**src/rtl/usb_pkg.sv**
```systemverilog
// Shared USB definitions: PID encodings, SYNC pattern, CRC16 constants and
// the transmit sequencer state type.
package usb_pkg;

    typedef enum logic [3:0] {
        PID_OUT   = 4'b0001,
        PID_IN    = 4'b1001,
        PID_SOF   = 4'b0101,
        PID_SETUP = 4'b1101,
        PID_DATA0 = 4'b0011,
        PID_DATA1 = 4'b1011,
        PID_ACK   = 4'b0010,
        PID_NAK   = 4'b1010,
        PID_STALL = 4'b1110
    } pid_t;

    // Serialized LSB-first this becomes KJKJKJKK on the wire.
    localparam logic [7:0]  USB_SYNC_BYTE  = 8'h80;

    // Reflected CRC16 (x^16+x^15+x^2+1); residual is the reflected 16'h800D.
    localparam logic [15:0] CRC16_INIT     = 16'hFFFF;
    localparam logic [15:0] CRC16_POLY     = 16'hA001;
    localparam logic [15:0] CRC16_RESIDUAL = 16'hB001;

    typedef enum logic [2:0] {
        TX_IDLE,
        TX_SYNC,
        TX_PID,
        TX_DATA,
        TX_CRC_LO,
        TX_CRC_HI,
        TX_EOP,
        TX_WAIT_EOP
    } tx_state_t;

    // A device may only originate handshakes and data packets.
    function automatic logic tx_pid_legal(input logic [3:0] pid);
        case (pid)
            PID_ACK, PID_NAK, PID_STALL, PID_DATA0, PID_DATA1: return 1'b1;
            default:                                           return 1'b0;
        endcase
    endfunction

    // Data PIDs share 2'b11 in the low bits, handshakes share 2'b10.
    function automatic logic pid_is_data(input logic [3:0] pid);
        return (pid[1:0] == 2'b11);
    endfunction

endpackage

```
**src/rtl/usb_crc16.sv**
```systemverilog
// One-byte combinational update of the reflected USB CRC16.
// Shared between the transmit sequencer and the receive-side checker.
module usb_crc16
    import usb_pkg::*;
(
    input  logic [15:0] crc_in,
    input  logic [7:0]  data,
    output logic [15:0] crc_out
);

    // Fold the byte into the low half, then shift out eight bits LSB-first.
    always_comb begin
        crc_out = crc_in ^ {8'h00, data};
        for (int i = 0; i < 8; i++) begin
            crc_out = crc_out[0] ? ((crc_out >> 1) ^ CRC16_POLY) : (crc_out >> 1);
        end
    end

endmodule

```
**src/rtl/usb_tx_packet_fsm.sv**
```systemverilog
// Device-side USB transmit packet sequencer: SYNC, PID, payload, CRC16, EOP.
//
// state       | meaning
// ------------+------------------------------------------------------------
// TX_IDLE     | waiting for tx_start; illegal PID flagged here
// TX_SYNC     | presenting SYNC byte to serializer
// TX_PID      | presenting {~pid, pid}
// TX_DATA     | payload passes straight through from endpoint buffer
// TX_CRC_LO   | presenting ~crc[7:0]
// TX_CRC_HI   | presenting ~crc[15:8]
// TX_EOP      | send_eop pulse
// TX_WAIT_EOP | waiting for serializer to finish EOP
module usb_tx_packet_fsm
    import usb_pkg::*;
#(
    parameter int         MAX_PAYLOAD = 64,
    parameter logic [7:0] SYNC_BYTE   = USB_SYNC_BYTE
)
(
    input  logic       clk,
    input  logic       RST,
    input  logic       tx_start,
    input  logic [3:0] tx_pid,
    input  logic       tx_zlp,
    input  logic [7:0] tx_data,
    input  logic       tx_data_valid,
    input  logic       tx_data_last,
    output logic       tx_data_ready,
    output logic [7:0] tx_byte,
    output logic       tx_byte_valid,
    input  logic       tx_byte_ready,
    output logic       send_eop,
    input  logic       eop_done,
    output logic       busy,
    output logic       tx_done,
    output logic       tx_err
);

    localparam logic [6:0] LAST_IDX = 7'(MAX_PAYLOAD - 1);

    tx_state_t   state;
    logic [3:0]  pid_q;
    logic        zlp_q;
    logic [15:0] crc_q;
    logic [15:0] crc_next;
    logic [6:0]  byte_cnt;
    logic [7:0]  byte_q;
    logic        byte_valid_q;

    usb_crc16 u_crc (
        .crc_in  (crc_q),
        .data    (tx_data),
        .crc_out (crc_next)
    );

    // Payload is not registered so the endpoint sees back-pressure directly.
    assign tx_byte       = (state == TX_DATA) ? tx_data       : byte_q;
    assign tx_byte_valid = (state == TX_DATA) ? tx_data_valid : byte_valid_q;
    assign tx_data_ready = (state == TX_DATA) & tx_data_valid & tx_byte_ready;

    // Packet sequencing with registered byte, status and pulse outputs.
    always_ff @(posedge clk or posedge RST) begin
        if (RST) begin
            state        <= TX_IDLE;
            pid_q        <= 4'h0;
            zlp_q        <= 1'b0;
            crc_q        <= CRC16_INIT;
            byte_cnt     <= 7'd0;
            byte_q       <= 8'h00;
            byte_valid_q <= 1'b0;
            send_eop     <= 1'b0;
            busy         <= 1'b0;
            tx_done      <= 1'b0;
            tx_err       <= 1'b0;
        end else begin
            send_eop <= 1'b0;
            tx_done  <= 1'b0;
            tx_err   <= 1'b0;
            case (state)
                TX_IDLE: begin
                    if (tx_start) begin
                        if (tx_pid_legal(tx_pid)) begin
                            pid_q        <= tx_pid;
                            zlp_q        <= tx_zlp;
                            crc_q        <= CRC16_INIT;
                            byte_cnt     <= 7'd0;
                            byte_q       <= SYNC_BYTE;
                            byte_valid_q <= 1'b1;
                            busy         <= 1'b1;
                            state        <= TX_SYNC;
                        end else begin
                            tx_err <= 1'b1;
                        end
                    end
                end
                TX_SYNC: begin
                    if (tx_byte_ready) begin
                        byte_q <= {~pid_q, pid_q};
                        state  <= TX_PID;
                    end
                end
                TX_PID: begin
                    if (tx_byte_ready) begin
                        if (!pid_is_data(pid_q)) begin
                            byte_q       <= 8'h00;
                            byte_valid_q <= 1'b0;
                            send_eop     <= 1'b1;
                            state        <= TX_EOP;
                        end else if (zlp_q) begin
                            byte_q <= ~crc_q[7:0];
                            state  <= TX_CRC_LO;
                        end else begin
                            byte_q       <= 8'h00;
                            byte_valid_q <= 1'b0;
                            state        <= TX_DATA;
                        end
                    end
                end
                TX_DATA: begin
                    if (tx_byte_ready) begin
                        if (tx_data_valid) begin
                            crc_q    <= crc_next;
                            byte_cnt <= byte_cnt + 7'd1;
                            // A full buffer without last is closed out as if last.
                            if (tx_data_last || byte_cnt == LAST_IDX) begin
                                tx_err       <= ~tx_data_last;
                                byte_q       <= ~crc_next[7:0];
                                byte_valid_q <= 1'b1;
                                state        <= TX_CRC_LO;
                            end
                        end else begin
                            // Underrun: abort without CRC so the host discards it.
                            tx_err   <= 1'b1;
                            send_eop <= 1'b1;
                            state    <= TX_EOP;
                        end
                    end
                end
                TX_CRC_LO: begin
                    if (tx_byte_ready) begin
                        byte_q <= ~crc_q[15:8];
                        state  <= TX_CRC_HI;
                    end
                end
                TX_CRC_HI: begin
                    if (tx_byte_ready) begin
                        byte_q       <= 8'h00;
                        byte_valid_q <= 1'b0;
                        send_eop     <= 1'b1;
                        state        <= TX_EOP;
                    end
                end
                TX_EOP: begin
                    state <= TX_WAIT_EOP;
                end
                TX_WAIT_EOP: begin
                    if (eop_done) begin
                        tx_done <= 1'b1;
                        busy    <= 1'b0;
                        state   <= TX_IDLE;
                    end
                end
                default: begin
                    byte_valid_q <= 1'b0;
                    busy         <= 1'b0;
                    state        <= TX_IDLE;
                end
            endcase
        end
    end

endmodule

```
**config.mk**
```make
export PLATFORM = ihp-sg13g2
export DESIGN_NAME = usb_tx_packet_fsm
export DESIGN_NICKNAME = d
export VERILOG_FILES = /design/src/rtl/usb_pkg.sv /design/src/rtl/usb_crc16.sv /design/src/rtl/usb_tx_packet_fsm.sv
export SDC_FILE = /design/constraint.sdc
export NUM_CORES = 1
export LEC_CHECK = 0
export ABC_CLOCK_PERIOD_IN_PS = 4100
export BUFFER_PORTS_ARGS = -buffer_cell sg13g2_buf_2
export CAP_MARGIN = 20
export CORE_MARGIN = 18
export CORE_UTILIZATION = 50
export DETAILED_ROUTE_END_ITERATION = 10
export PLACE_DENSITY = 0.69
export SETUP_SLACK_MARGIN = 0.02
export SYNTH_ARGS = -nofsm -noshare
export SYNTH_HDL_FRONTEND = slang
export SYNTH_HIERARCHICAL = 1
export SYNTH_SLANG_ARGS = --single-unit
```
**constraint.sdc**
```tcl
create_clock -name clk -period 4.1 [get_ports clk]
set_input_delay 0.41 -clock clk [delete_from_list [all_inputs] [get_ports clk]]
set_output_delay 0.41 -clock clk [all_outputs]
set_load 0.1 [all_outputs]
```
==> results of run 1 <==
## flip-flops by register name, indices dropped and copies added (netlist names)
register and cells:
busy 1, byte_cnt 7, byte_q 8, byte_valid_q 1, crc_q 16, pid_q 4
send_eop 1, state 3, tx_done 1, tx_err 1, zlp_q 1
## metal layers
layer	wire length [µm]	track usage (%)
Metal5	0	0
Metal4	231	0
Metal3	3887	10.97
Metal2	4399	17.65
## cell type report
type	instances	area, µm²	area share (%)
timing repair buffer	58	480.8	9.246
clock buffer	9	130.6	2.512
sequential	44	2156	41.45
multi-input combinational	204	2273	43.72
clock inverter	4	21.77	0.4187
inverter	25	137.9	2.652
## path summary, 6_finish.rpt
path,start,to,depth (start not counted)
hold reg to reg,byte_cnt[6]$_DFFE_PP0P_,byte_cnt[6]$_DFFE_PP0P_,1
setup / recovery,state[0]$_DFFE_PP0P_,tx_byte[3],6
hold / removal,byte_cnt[6]$_DFFE_PP0P_,byte_cnt[6]$_DFFE_PP0P_,1
setup reg to reg,crc_q[6]$_DFFE_PP1P_,byte_q[0]$_DFFE_PP0P_,10
max in group asynchronous,RST,byte_q[5]$_DFFE_PP0P_,5
min in group asynchronous,RST,crc_q[7]$_DFFE_PP1P_,2
## power by group
| group | internal [W] | switching, W |
|---|---|---|
| clock | 0.0000837 | 0.0000985 |
| combinational | 0.000212 | 0.000430 |
| sequential | 0.000744 | 0.0000481 |
## worst reg2reg max path, delay by kind of cell, from the launching register on
family / cells / stage delay (ns)
xor gates and xnor gates: 5 / 0.88
AOI/OAI and AO/OA: 3 / 0.28
DFF: 1 / 0.18
muxes: 1 / 0.12
buffers and inverters: 1 / 0.06
## through the flow
| step | total power (W) | hold WS (ns) | cells |
|---|---|---|---|
| after floorplan | 0.001311 | 0.2683 | 293 |
| after global placement | 0.001435 | 0.2848 | 331 |
| after detailed placement | 0.001443 | 0.2880 | 331 |
| after CTS | 0.001623 | 0.3018 | 344 |
| after global routing | 0.001699 | 0.3145 | 344 |
| final | 0.001617 | 0.2983 | 344 |
## logic make-up (layout without fill, tap and decap cells)
group           count (synthesis)  in the layout  share of synthesized area, %
compound gates                 75             75                         15.78
xor+xnor                       23             23                         7.034
buf+inv                        45             96                         6.690
flops                          44             44                         45.42
mux                            21             21                         8.028
simple gates                   85             85                         17.05
## layout by cell type, fill, tap and decap left out, types with 9 or more instances in the layout
cell / netlist / routed
dfrbpq_1: 44 / 44
o21ai_1: 38 / 38
buf_2: 3 / 33
inv_1: 24 / 28
buf_1: 13 / 25
mux2_1: 21 / 21
nand2_1: 17 / 17
a21oi_1: 15 / 15
xnor2_1: 15 / 15
nor2_1: 13 / 13
nand2b_1: 12 / 12
a21o_1: 12 / 12
nor3_1: 9 / 9
buf_4: 4 / 9
==> flow_metrics.py, run 1 <==
metrics = {
    "detailed_routing": {
        "postRouteAntennaNets": 0,
        "via_per_inst": 6.227,
        "first_pass_iters": 4,
        "drt-wirelength-per-cell_um": 24.76,
        "route.vias.total": 2142,
        "drt-total-wl_mm": 8.518,
        "drtIter0Drc": 143,
        "drt_drc_violations_left": 0,
    },
    "finish": {
        "drive_above_1_share_pct": 15.41,
        "nets": 362,
        "fin_area_mm2": 0.005200,
        "final_core_util_pct": 56.75,
        "fill_cells": 509,
        "area_delta_synth_final_pct": 9.557,
        "diodes": 0,
    },
    "power_and_ir_drop": {
        "leakagePower_nw": 271.4,
        "vdd_drop_max_mv": 2.812,
        "power.density_mw_per_mm2": 310.9,
    },
    "sta": {
        "fin_crit_sh_pct": 50.66,
        "maxSlewViolCount": 0,
        "worstMarginPinSlew_ns": 0.3821,
        "finalHoldViolCount": 0,
        "finalSetupTns_ns": 0,
        "slew_headroom_pct": 84.76,
        "clock_skew_ns": 0.006529,
        "min_period_ns": 2.077,
        "setup_slack_ns": 2.023,
        "drv_fanout": 0,
        "setup_viol": 0,
        "rsz0062_at_grt": "no",
        "max_freq_mhz": 481.5,
    },
    "yosys": {
        "synth.avg_cell_area_um2": 16.20,
        "yosysMostFrequentCell": "dfrbpq_1",
        "synthFlopType": "dfrbpq_1",
        "netlist_area_mm2": 0.004746,
        "synthesis.nets": 313,
        "yosys.area.top_type": "dfrbpq_1",
        "synth.distinct_cells": 32,
        "synth_top_area_share_pct": 45.42,
        "yosys_register_bits": 44,
        "seq_area_frac_synth_pct": 45.42,
        "synth_commonest_cells": "44 x dfrbpq_1, 38 x o21ai_1, 24 x inv_1",
        "yosysWarningCount": 4,
        "synthesis.instances": 293,
        "ys_top_cells_by_area": "dfrbpq_1 45%, mux2_1 8.0%, o21ai_1 7.3%",
    },
    "cts": {
        "cts-resized-gates": 0,
        "clock_sinks": 44,
        "cts_root_buf": "buf_4",
        "path_clk_slew_ns": 0.05,
        "cts_buffers": 9,
        "tritoncts": "built",
        "hold_buffers": 0,
        "cts_setup_buffers": 0,
        "clockBufferDepth": 2,
        "clkLatencyLatePin_ns": 0.23,
        "cts.htree.levels": 3,
    },
    "floorplan": {
        "dieWidth_um": 133.4,
        "io_pins": 34,
        "die_h_um": 133.4,
        "coreArea_mm2": 0.009163,
        "num_tap_cells": 0,
        "start_util_pct": 51.80,
        "die_area_mm2": 0.01780,
        "fp-row-count": 25,
    },
    "global_route": {
        "grt_pass1_wl_mm": 13.87,
        "grt_pass1_vias": 2218,
        "track_usage_pct": 6.951,
        "antenna_found_initial": 0,
        "grt_overflow": 0,
        "grt_max_degree": 9,
    },
    "critical_path": {
        "crit_arrival_ns": 1.67,
        "worstPathMaxFanout": 8,
        "r2r_slack_ns": 2.46,
        "path_delay_family": "buffers and inverters",
        "required_ns": 3.69,
        "critPathSlowestCell": "dfrbpq_1",
        "cp_num_buf_inv": 4,
        "worstPathCellList": "nand3b_1 -> buf_1 -> buf_1 -> buf_1 -> mux2_1 -> buf_2",
        "max_stage_delay_ns": 0.25,
        "startpoint_type": "register",
        "end_kind": "output port",
        "critPathMostFrequentCell": "buf_1",
        "worstSetupPathType": "reg -> out",
    },
    "placed_design": {
        "gp_congestion": 0.5046,
        "portBuffers": 33,
        "dp_hpwl_mm": 6.553,
        "place_area_mm2": 0.005048,
        "dp_slack_ns": 2.261,
    },
    "run_status": {
        "status": "completed",
    },
    "worst_hold_path": {
        "hp-class": "reg -> reg",
    },
    "flow_run": {
        "maxCapViolCount": 0,
    },
}
Power figures use the tool's default switching activity.
==> run 2: changes to the inputs <==
--- a/config.mk
+++ b/config.mk
@@ -5,7 +5,7 @@
 export SDC_FILE = /design/constraint.sdc
 export NUM_CORES = 1
 export LEC_CHECK = 0
-export ABC_CLOCK_PERIOD_IN_PS = 4100
+export ABC_CLOCK_PERIOD_IN_PS = 2200
 export BUFFER_PORTS_ARGS = -buffer_cell sg13g2_buf_2
 export CAP_MARGIN = 20
 export CORE_MARGIN = 18
==> constraint.sdc (replaced) <==
create_clock -name clk -period 2.2 [get_ports clk]
set_input_delay 0.22 -clock clk [delete_from_list [all_inputs] [get_ports clk]]
set_output_delay 0.22 -clock clk [all_outputs]
set_load 0.1 [all_outputs]
==> run 2 against run 1 <==
Core utilization about the same; final area about the same; clock skew shrank 0.0023 ns; via count down 2.0%.
==> flow_metrics.py, run 2 (synthesis results as in run 1) <==
metrics = {
    "cts": {
        "clock_sinks": 44,
        "cts_buffers": 9,
        "path_clk_slew_ns": 0.05,
        "hold_buffers": 0,
        "cts_root_buf": "buf_4",
        "clockBufferDepth": 2,
        "cts_setup_buffers": 0,
        "clkLatencyLatePin_ns": 0.23,
        "cts.htree.levels": 3,
        "cts-resized-gates": 0,
        "tritoncts": "built",
    },
    "critical_path": {
        "r2r-start": "crc_q[1]$_DFFE_PP1P_",
        "crit_end": "tx_byte[3]",
        "path_delay_family": "buffers and inverters",
        "cp_num_buf_inv": 3,
        "critPathSlowestCell": "nand3b_1",
        "critPathMostFrequentCell": "buf_1",
        "cp.depth": 5,
        "r2r_slack_ns": 0.59,
        "worstSetupPathType": "reg -> out",
        "end_kind": "output port",
        "max_stage_delay_ns": 0.32,
        "startpoint_type": "register",
        "worstPathCellList": "buf_1 -> nand3b_1 -> buf_1 -> mux2_1 -> buf_2",
        "required_ns": 1.98,
        "worstSetupStartpoint": "state[1]$_DFFE_PP0P_",
        "timing.rr.end": "byte_q[0]$_DFFE_PP0P_",
        "worstPathMaxFanout": 8,
        "crit_arrival_ns": 1.58,
        "ff2ff_path_depth": 10,
    },
    "detailed_routing": {
        "first_pass_iters": 4,
        "drt-total-wl_mm": 8.665,
        "wl_metal3_mm": 3.844,
        "via_per_inst": 6.120,
        "drt_drc_violations_left": 0,
        "drtIter0Drc": 138,
        "drt-wirelength-per-cell_um": 25.26,
        "wl_metal2_mm": 4.727,
        "postRouteAntennaNets": 0,
        "top_layer": "Metal4",
        "wl_metal4_um": 93,
        "route.vias.total": 2099,
    },
    "power_and_ir_drop": {
        "power.density_mw_per_mm2": 581.2,
        "vdd_drop_max_mv": 6.851,
        "leakagePower_nw": 273.0,
    },
    "finish": {
        "area_delta_synth_final_pct": 9.480,
        "largest_register_ffs": 16,
        "drive_above_1_share_pct": 16.03,
        "final_cells": 343,
        "reg_top3": "crc_q (16), byte_q (8), byte_cnt (7)",
        "largest_register": "crc_q",
        "layout_commonest_cell": "dfrbpq_1",
        "nets": 361,
        "diodes": 0,
        "layout_common_cells": "44 x dfrbpq_1, 38 x o21ai_1, 35 x buf_2, 28 x inv_1, 22 x buf_1",
    },
    "sta": {
        "finalHoldViolCount": 0,
        "worstMarginPinSlew_ns": 0.3679,
        "max_freq_mhz": 555.8,
        "slew_headroom_pct": 85.33,
        "setup_viol": 0,
        "clock_skew_ns": 0.004203,
        "drv_fanout": 0,
        "rsz0062_at_grt": "no",
        "min_period_ns": 1.799,
        "fin_crit_sh_pct": 81.78,
        "finalSetupTns_ns": 0,
        "maxSlewViolCount": 0,
        "setup_slack_ns": 0.4008,
    },
    "flow_run": {
        "maxCapViolCount": 0,
    },
    "placed_design": {
        "dpl.cell_count": 330,
        "dp_slack_ns": 0.5562,
        "portBuffers": 33,
        "gp_congestion": 0.5000,
        "dp_hpwl_mm": 6.556,
    },
    "global_route": {
        "grt_pass1_vias": 2229,
        "grt_pass1_wl_mm": 13.77,
        "grt_overflow": 0,
        "grt_max_degree": 9,
        "track_usage_pct": 6.985,
        "antenna_found_initial": 0,
    },
    "floorplan": {
        "dieWidth_um": 133.4,
        "num_tap_cells": 0,
        "fp-row-count": 25,
        "start_util_pct": 51.80,
        "coreArea_mm2": 0.009163,
        "die_h_um": 133.4,
        "die_area_mm2": 0.01780,
        "io_pins": 34,
    },
    "run_status": {
        "status": "completed",
    },
    "worst_hold_path": {
        "hp-class": "in -> reg",
    },
}
-- run 2: changes by cell type in the layout (fill, tap and decap cells not counted), sizes merged --
| cell | previous run | this run |
|---|---|---|
| buf | 67 | 66 |
-- run 2: how the worst min path moves through the flow --
stage / endpoint / depth (start not counted) / from
3_5_place_dp: byte_cnt[6]$_DFFE_PP0P_ / 1 / byte_cnt[6]$_DFFE_PP0P_
2_1_floorplan: byte_cnt[6]$_DFFE_PP0P_ / 1 / byte_cnt[6]$_DFFE_PP0P_
4_1_cts: tx_done$_DFF_PP0_ / 3 / eop_done
5_1_grt: pid_q[0]$_DFFE_PP0P_ / 2 / tx_pid[0]
3_3_place_gp: crc_q[11]$_DFFE_PP1P_ / 2 / crc_q[11]$_DFFE_PP1P_
6_report: tx_done$_DFF_PP0_ / 3 / eop_done
-- run 2: cell type report --
cell class | instances | area, µm²
Clock buffer | 9 | 130.6
Clock inverter | 4 | 21.77
Fill cell | 502 | 3966
Inverter | 25 | 137.9
Multi-Input combinational cell | 204 | 2273
Sequential cell | 44 | 2156
Timing Repair Buffer | 57 | 477.2
-- run 2: metal layers --
metal	vias up	global-route usage (%)
Metal4	0	0
Metal2	947	18.03
Metal5	-	0
Metal3	27	10.81
Metal1	1125	-
-- run 2: through the flow --
step | instance area [µm²] | total power (W) | hold slack, ns | util, %
CTS | 5196 | 0.003026 | 0.1721 | 56.71
detailed placement | 5044 | 0.002685 | 0.2923 | 55.05
global route | 5196 | 0.003166 | 0.1613 | 56.71
global placement | 5044 | 0.002666 | 0.2837 | 55.05
finish | 5196 | 0.003020 | 0.1784 | 56.71
floorplan | 4746 | 0.002442 | 0.2683 | -
-- run 2: report_power, final --
group          switching, W  total, W  internal (W)
clock network      0.000187  0.000344      0.000156
registers         0.0000918   0.00148       0.00139
logic              0.000805   0.00120      0.000393
total               0.00108   0.00302       0.00194
-- run 2: tightest hold or removal path: stages --
cell    delay [ns]
buf_2         0.06
inv_1         0.03
nor3_1        0.06
==> run 3: changes to the inputs <==
--- a/config.mk
+++ b/config.mk
@@ -5,7 +5,8 @@
 export SDC_FILE = /design/constraint.sdc
 export NUM_CORES = 1
 export LEC_CHECK = 0
-export ABC_CLOCK_PERIOD_IN_PS = 2200
+export ABC_AREA = 1
+export ABC_CLOCK_PERIOD_IN_PS = 1850
 export BUFFER_PORTS_ARGS = -buffer_cell sg13g2_buf_2
 export CAP_MARGIN = 20
 export CORE_MARGIN = 18
==> constraint.sdc (replaced) <==
create_clock -name clk -period 1.85 [get_ports clk]
set_input_delay 0.185 -clock clk [delete_from_list [all_inputs] [get_ports clk]]
set_output_delay 0.185 -clock clk [all_outputs]
set_load 0.1 [all_outputs]
==> run 3 against run 2 <==
Sequential share of layout area fell by 1.5 points; critical path depth did not move; global-route usage rose by 0.49 points; clock-buffer cell count did not move; hold slack got worse by 0.040 ns; final area rose by 3.8%; clock power rose by 17%; die area rose by 1.7%; cell count rose by 16%; largest cell class unchanged; highest routed layer unchanged.
==> flow_metrics.py, run 3 <==
metrics = {
    "run_status": {
        "status": "completed",
    },
    "cts": {
        "cts_buffers": 9,
        "cts_setup_buffers": 0,
        "hold_buffers": 0,
        "tritoncts": "built",
        "cts.htree.levels": 3,
        "clock_sinks": 44,
        "clkLatencyLatePin_ns": 0.23,
        "clockBufferDepth": 2,
        "cts-resized-gates": 0,
        "path_clk_slew_ns": 0.05,
        "cts_root_buf": "buf_4",
    },
    "yosys": {
        "ys_top_cells_by_area": "dfrbpq_1 44%, nand2_1 12%, nand3_1 6.5%",
        "synthesis.instances": 344,
        "seq_area_frac_synth_pct": 44.36,
        "synth_top_area_share_pct": 44.36,
        "yosysWarningCount": 4,
        "synthFlopType": "dfrbpq_1",
        "synth.avg_cell_area_um2": 14.12,
        "netlist_area_mm2": 0.004859,
        "yosysMostFrequentCell": "nand2_1",
        "synth.distinct_cells": 27,
        "synthesis.nets": 364,
        "yosys.area.top_type": "dfrbpq_1",
        "yosys_register_bits": 44,
        "synth_commonest_cells": "77 x nand2_1, 45 x inv_1, 44 x dfrbpq_1",
    },
    "finish": {
        "layout_commonest_cell": "nand2_1",
        "largest_register_ffs": 16,
        "drive_above_1_share_pct": 17.88,
        "layout_common_cells": "77 x nand2_1, 49 x inv_1, 44 x dfrbpq_1, 35 x nand3_1, 35 x buf_2",
        "nets": 415,
        "largest_register": "crc_q",
        "area_delta_synth_final_pct": 11.05,
        "reg_top3": "crc_q (16), byte_q (8), byte_cnt (7)",
        "diodes": 0,
    },
    "sta": {
        "finalSetupTns_ns": 0,
        "min_period_ns": 1.630,
        "worstMarginPinSlew_ns": 0.3571,
        "max_freq_mhz": 613.4,
        "rsz0062_at_grt": "no",
        "maxSlewViolCount": 0,
        "fin_crit_sh_pct": 88.12,
        "clock_skew_ns": 0.005039,
        "drv_fanout": 0,
        "setup_viol": 0,
        "finalHoldViolCount": 0,
        "slew_headroom_pct": 85.76,
    },
    "critical_path": {
        "crit_arrival_ns": 1.45,
        "startpoint_type": "register",
        "required_ns": 1.66,
        "end_kind": "output port",
        "worstPathMaxFanout": 7,
        "worstSetupPathType": "reg -> out",
    },
    "power_and_ir_drop": {
        "leakagePower_nw": 263.0,
        "power.density_mw_per_mm2": 799.8,
        "vdd_drop_max_mv": 19.09,
        "finalPower_w": 0.004316,
    },
    "detailed_routing": {
        "via_per_inst": 5.793,
        "first_pass_iters": 4,
        "drtIter0Drc": 151,
        "drt-total-wl_mm": 9.200,
        "drt-wirelength-per-cell_um": 23.17,
        "route.vias.total": 2300,
        "drt_drc_violations_left": 0,
        "postRouteAntennaNets": 0,
    },
    "floorplan": {
        "num_tap_cells": 0,
        "die_area_mm2": 0.01811,
        "coreArea_mm2": 0.009253,
        "dieWidth_um": 134.6,
        "start_util_pct": 52.51,
        "fp-row-count": 25,
        "io_pins": 34,
        "die_h_um": 134.6,
    },
    "placed_design": {
        "portBuffers": 33,
        "gp_congestion": 0.5036,
        "dp_hpwl_mm": 7.290,
    },
    "global_route": {
        "antenna_found_initial": 0,
        "grt_overflow": 0,
        "track_usage_pct": 7.480,
        "grt_pass1_wl_mm": 14.93,
        "grt_max_degree": 9,
        "grt_pass1_vias": 2428,
    },
    "flow_run": {
        "maxCapViolCount": 0,
    },
    "worst_hold_path": {
        "hp-class": "in -> reg",
    },
}
## run 3: cell count changes in the layout (fill, tap and decap cells not counted), moves of 3 or more
cell / change
nand2_1: +60
nand3_1: +28
inv_1: +21
a21o_1: -12
mux2_1: -11
nand2_2: +11
o21ai_1: -10
buf_1: -7
nor3_1: -7
nand2b_1: -6
nor2_2: +4
nor3_2: -4
or2_1: -3
## run 3: final timing paths
path	cells past startpoint	endpoint	slack, ns	start
min in group asynchronous	2	busy$_DFFE_PP0P_	0.29	RST
max	5	tx_byte[5]	0.22	state[0]$_DFFE_PP0P_
max reg2reg	13	byte_q[0]$_DFFE_PP0P_	0.33	crc_q[3]$_DFFE_PP1P_
max in group asynchronous	4	byte_q[2]$_DFFE_PP0P_	1.09	RST
min	3	zlp_q$_DFFE_PP0P_	0.14	tx_zlp
min reg2reg	2	byte_cnt[3]$_DFFE_PP0P_	0.29	byte_cnt[3]$_DFFE_PP0P_
## run 3: layout make-up
type	count	area [µm²]
Multi-Input combinational cell	239	2293
Timing Repair Buffer	52	517.1
Fill cell	533	3857
Clock buffer	9	130.6
Clock inverter	4	21.77
Inverter	49	277.6
Sequential cell	44	2156
## run 3: report_power, final
group          internal [W]  switching [W]
Combinational      0.000678        0.00131
Sequential          0.00177       0.000161
Clock              0.000185       0.000217
Total               0.00263        0.00169
## run 3: logic make-up after synthesis
group	Yosys count	synth area share [%]
AND/OR/NAND/NOR	159	27.60
buffers and inverters	61	8.440
multiplexers	10	3.734
flip-flops	44	44.36
AO/OA/AOI/OAI	48	9.294
XOR/XNOR	22	6.572
## run 3: worst max-delay path, cell delays in order (launching register included)
cell and delay (ns):
dfrbpq_1 0.28, nand2_2 0.11, nor2_2 0.18, buf_1 0.22
mux2_1 0.22, buf_2 0.20
## run 3: per-stage QoR
stage | util, % | hold WS, ns | area (µm²) | std cells | setup slack [ns]
6_report | 58.31 | 0.1388 | 5396 | 397 | 0.2197
5_1_grt | 58.31 | 0.1221 | 5396 | 397 | 0.05570
4_1_cts | 58.31 | 0.1317 | 5396 | 397 | 0.2143
3_5_place_dp | 56.67 | 0.2793 | 5244 | 384 | 0.3524
3_3_place_gp | 56.67 | 0.2759 | 5244 | 384 | 0.3922
2_1_floorplan | - | 0.2615 | 4859 | 344 | 0.5288
## run 3: routing by layer
metal   global-route usage [%]  vias up  routed length, µm
Metal1                       -     1237                  -
Metal2                   18.64     1019               4776
Metal3                   11.93       44               4157
Metal4                  0.1568        0                266
Metal5                       0        -                  0
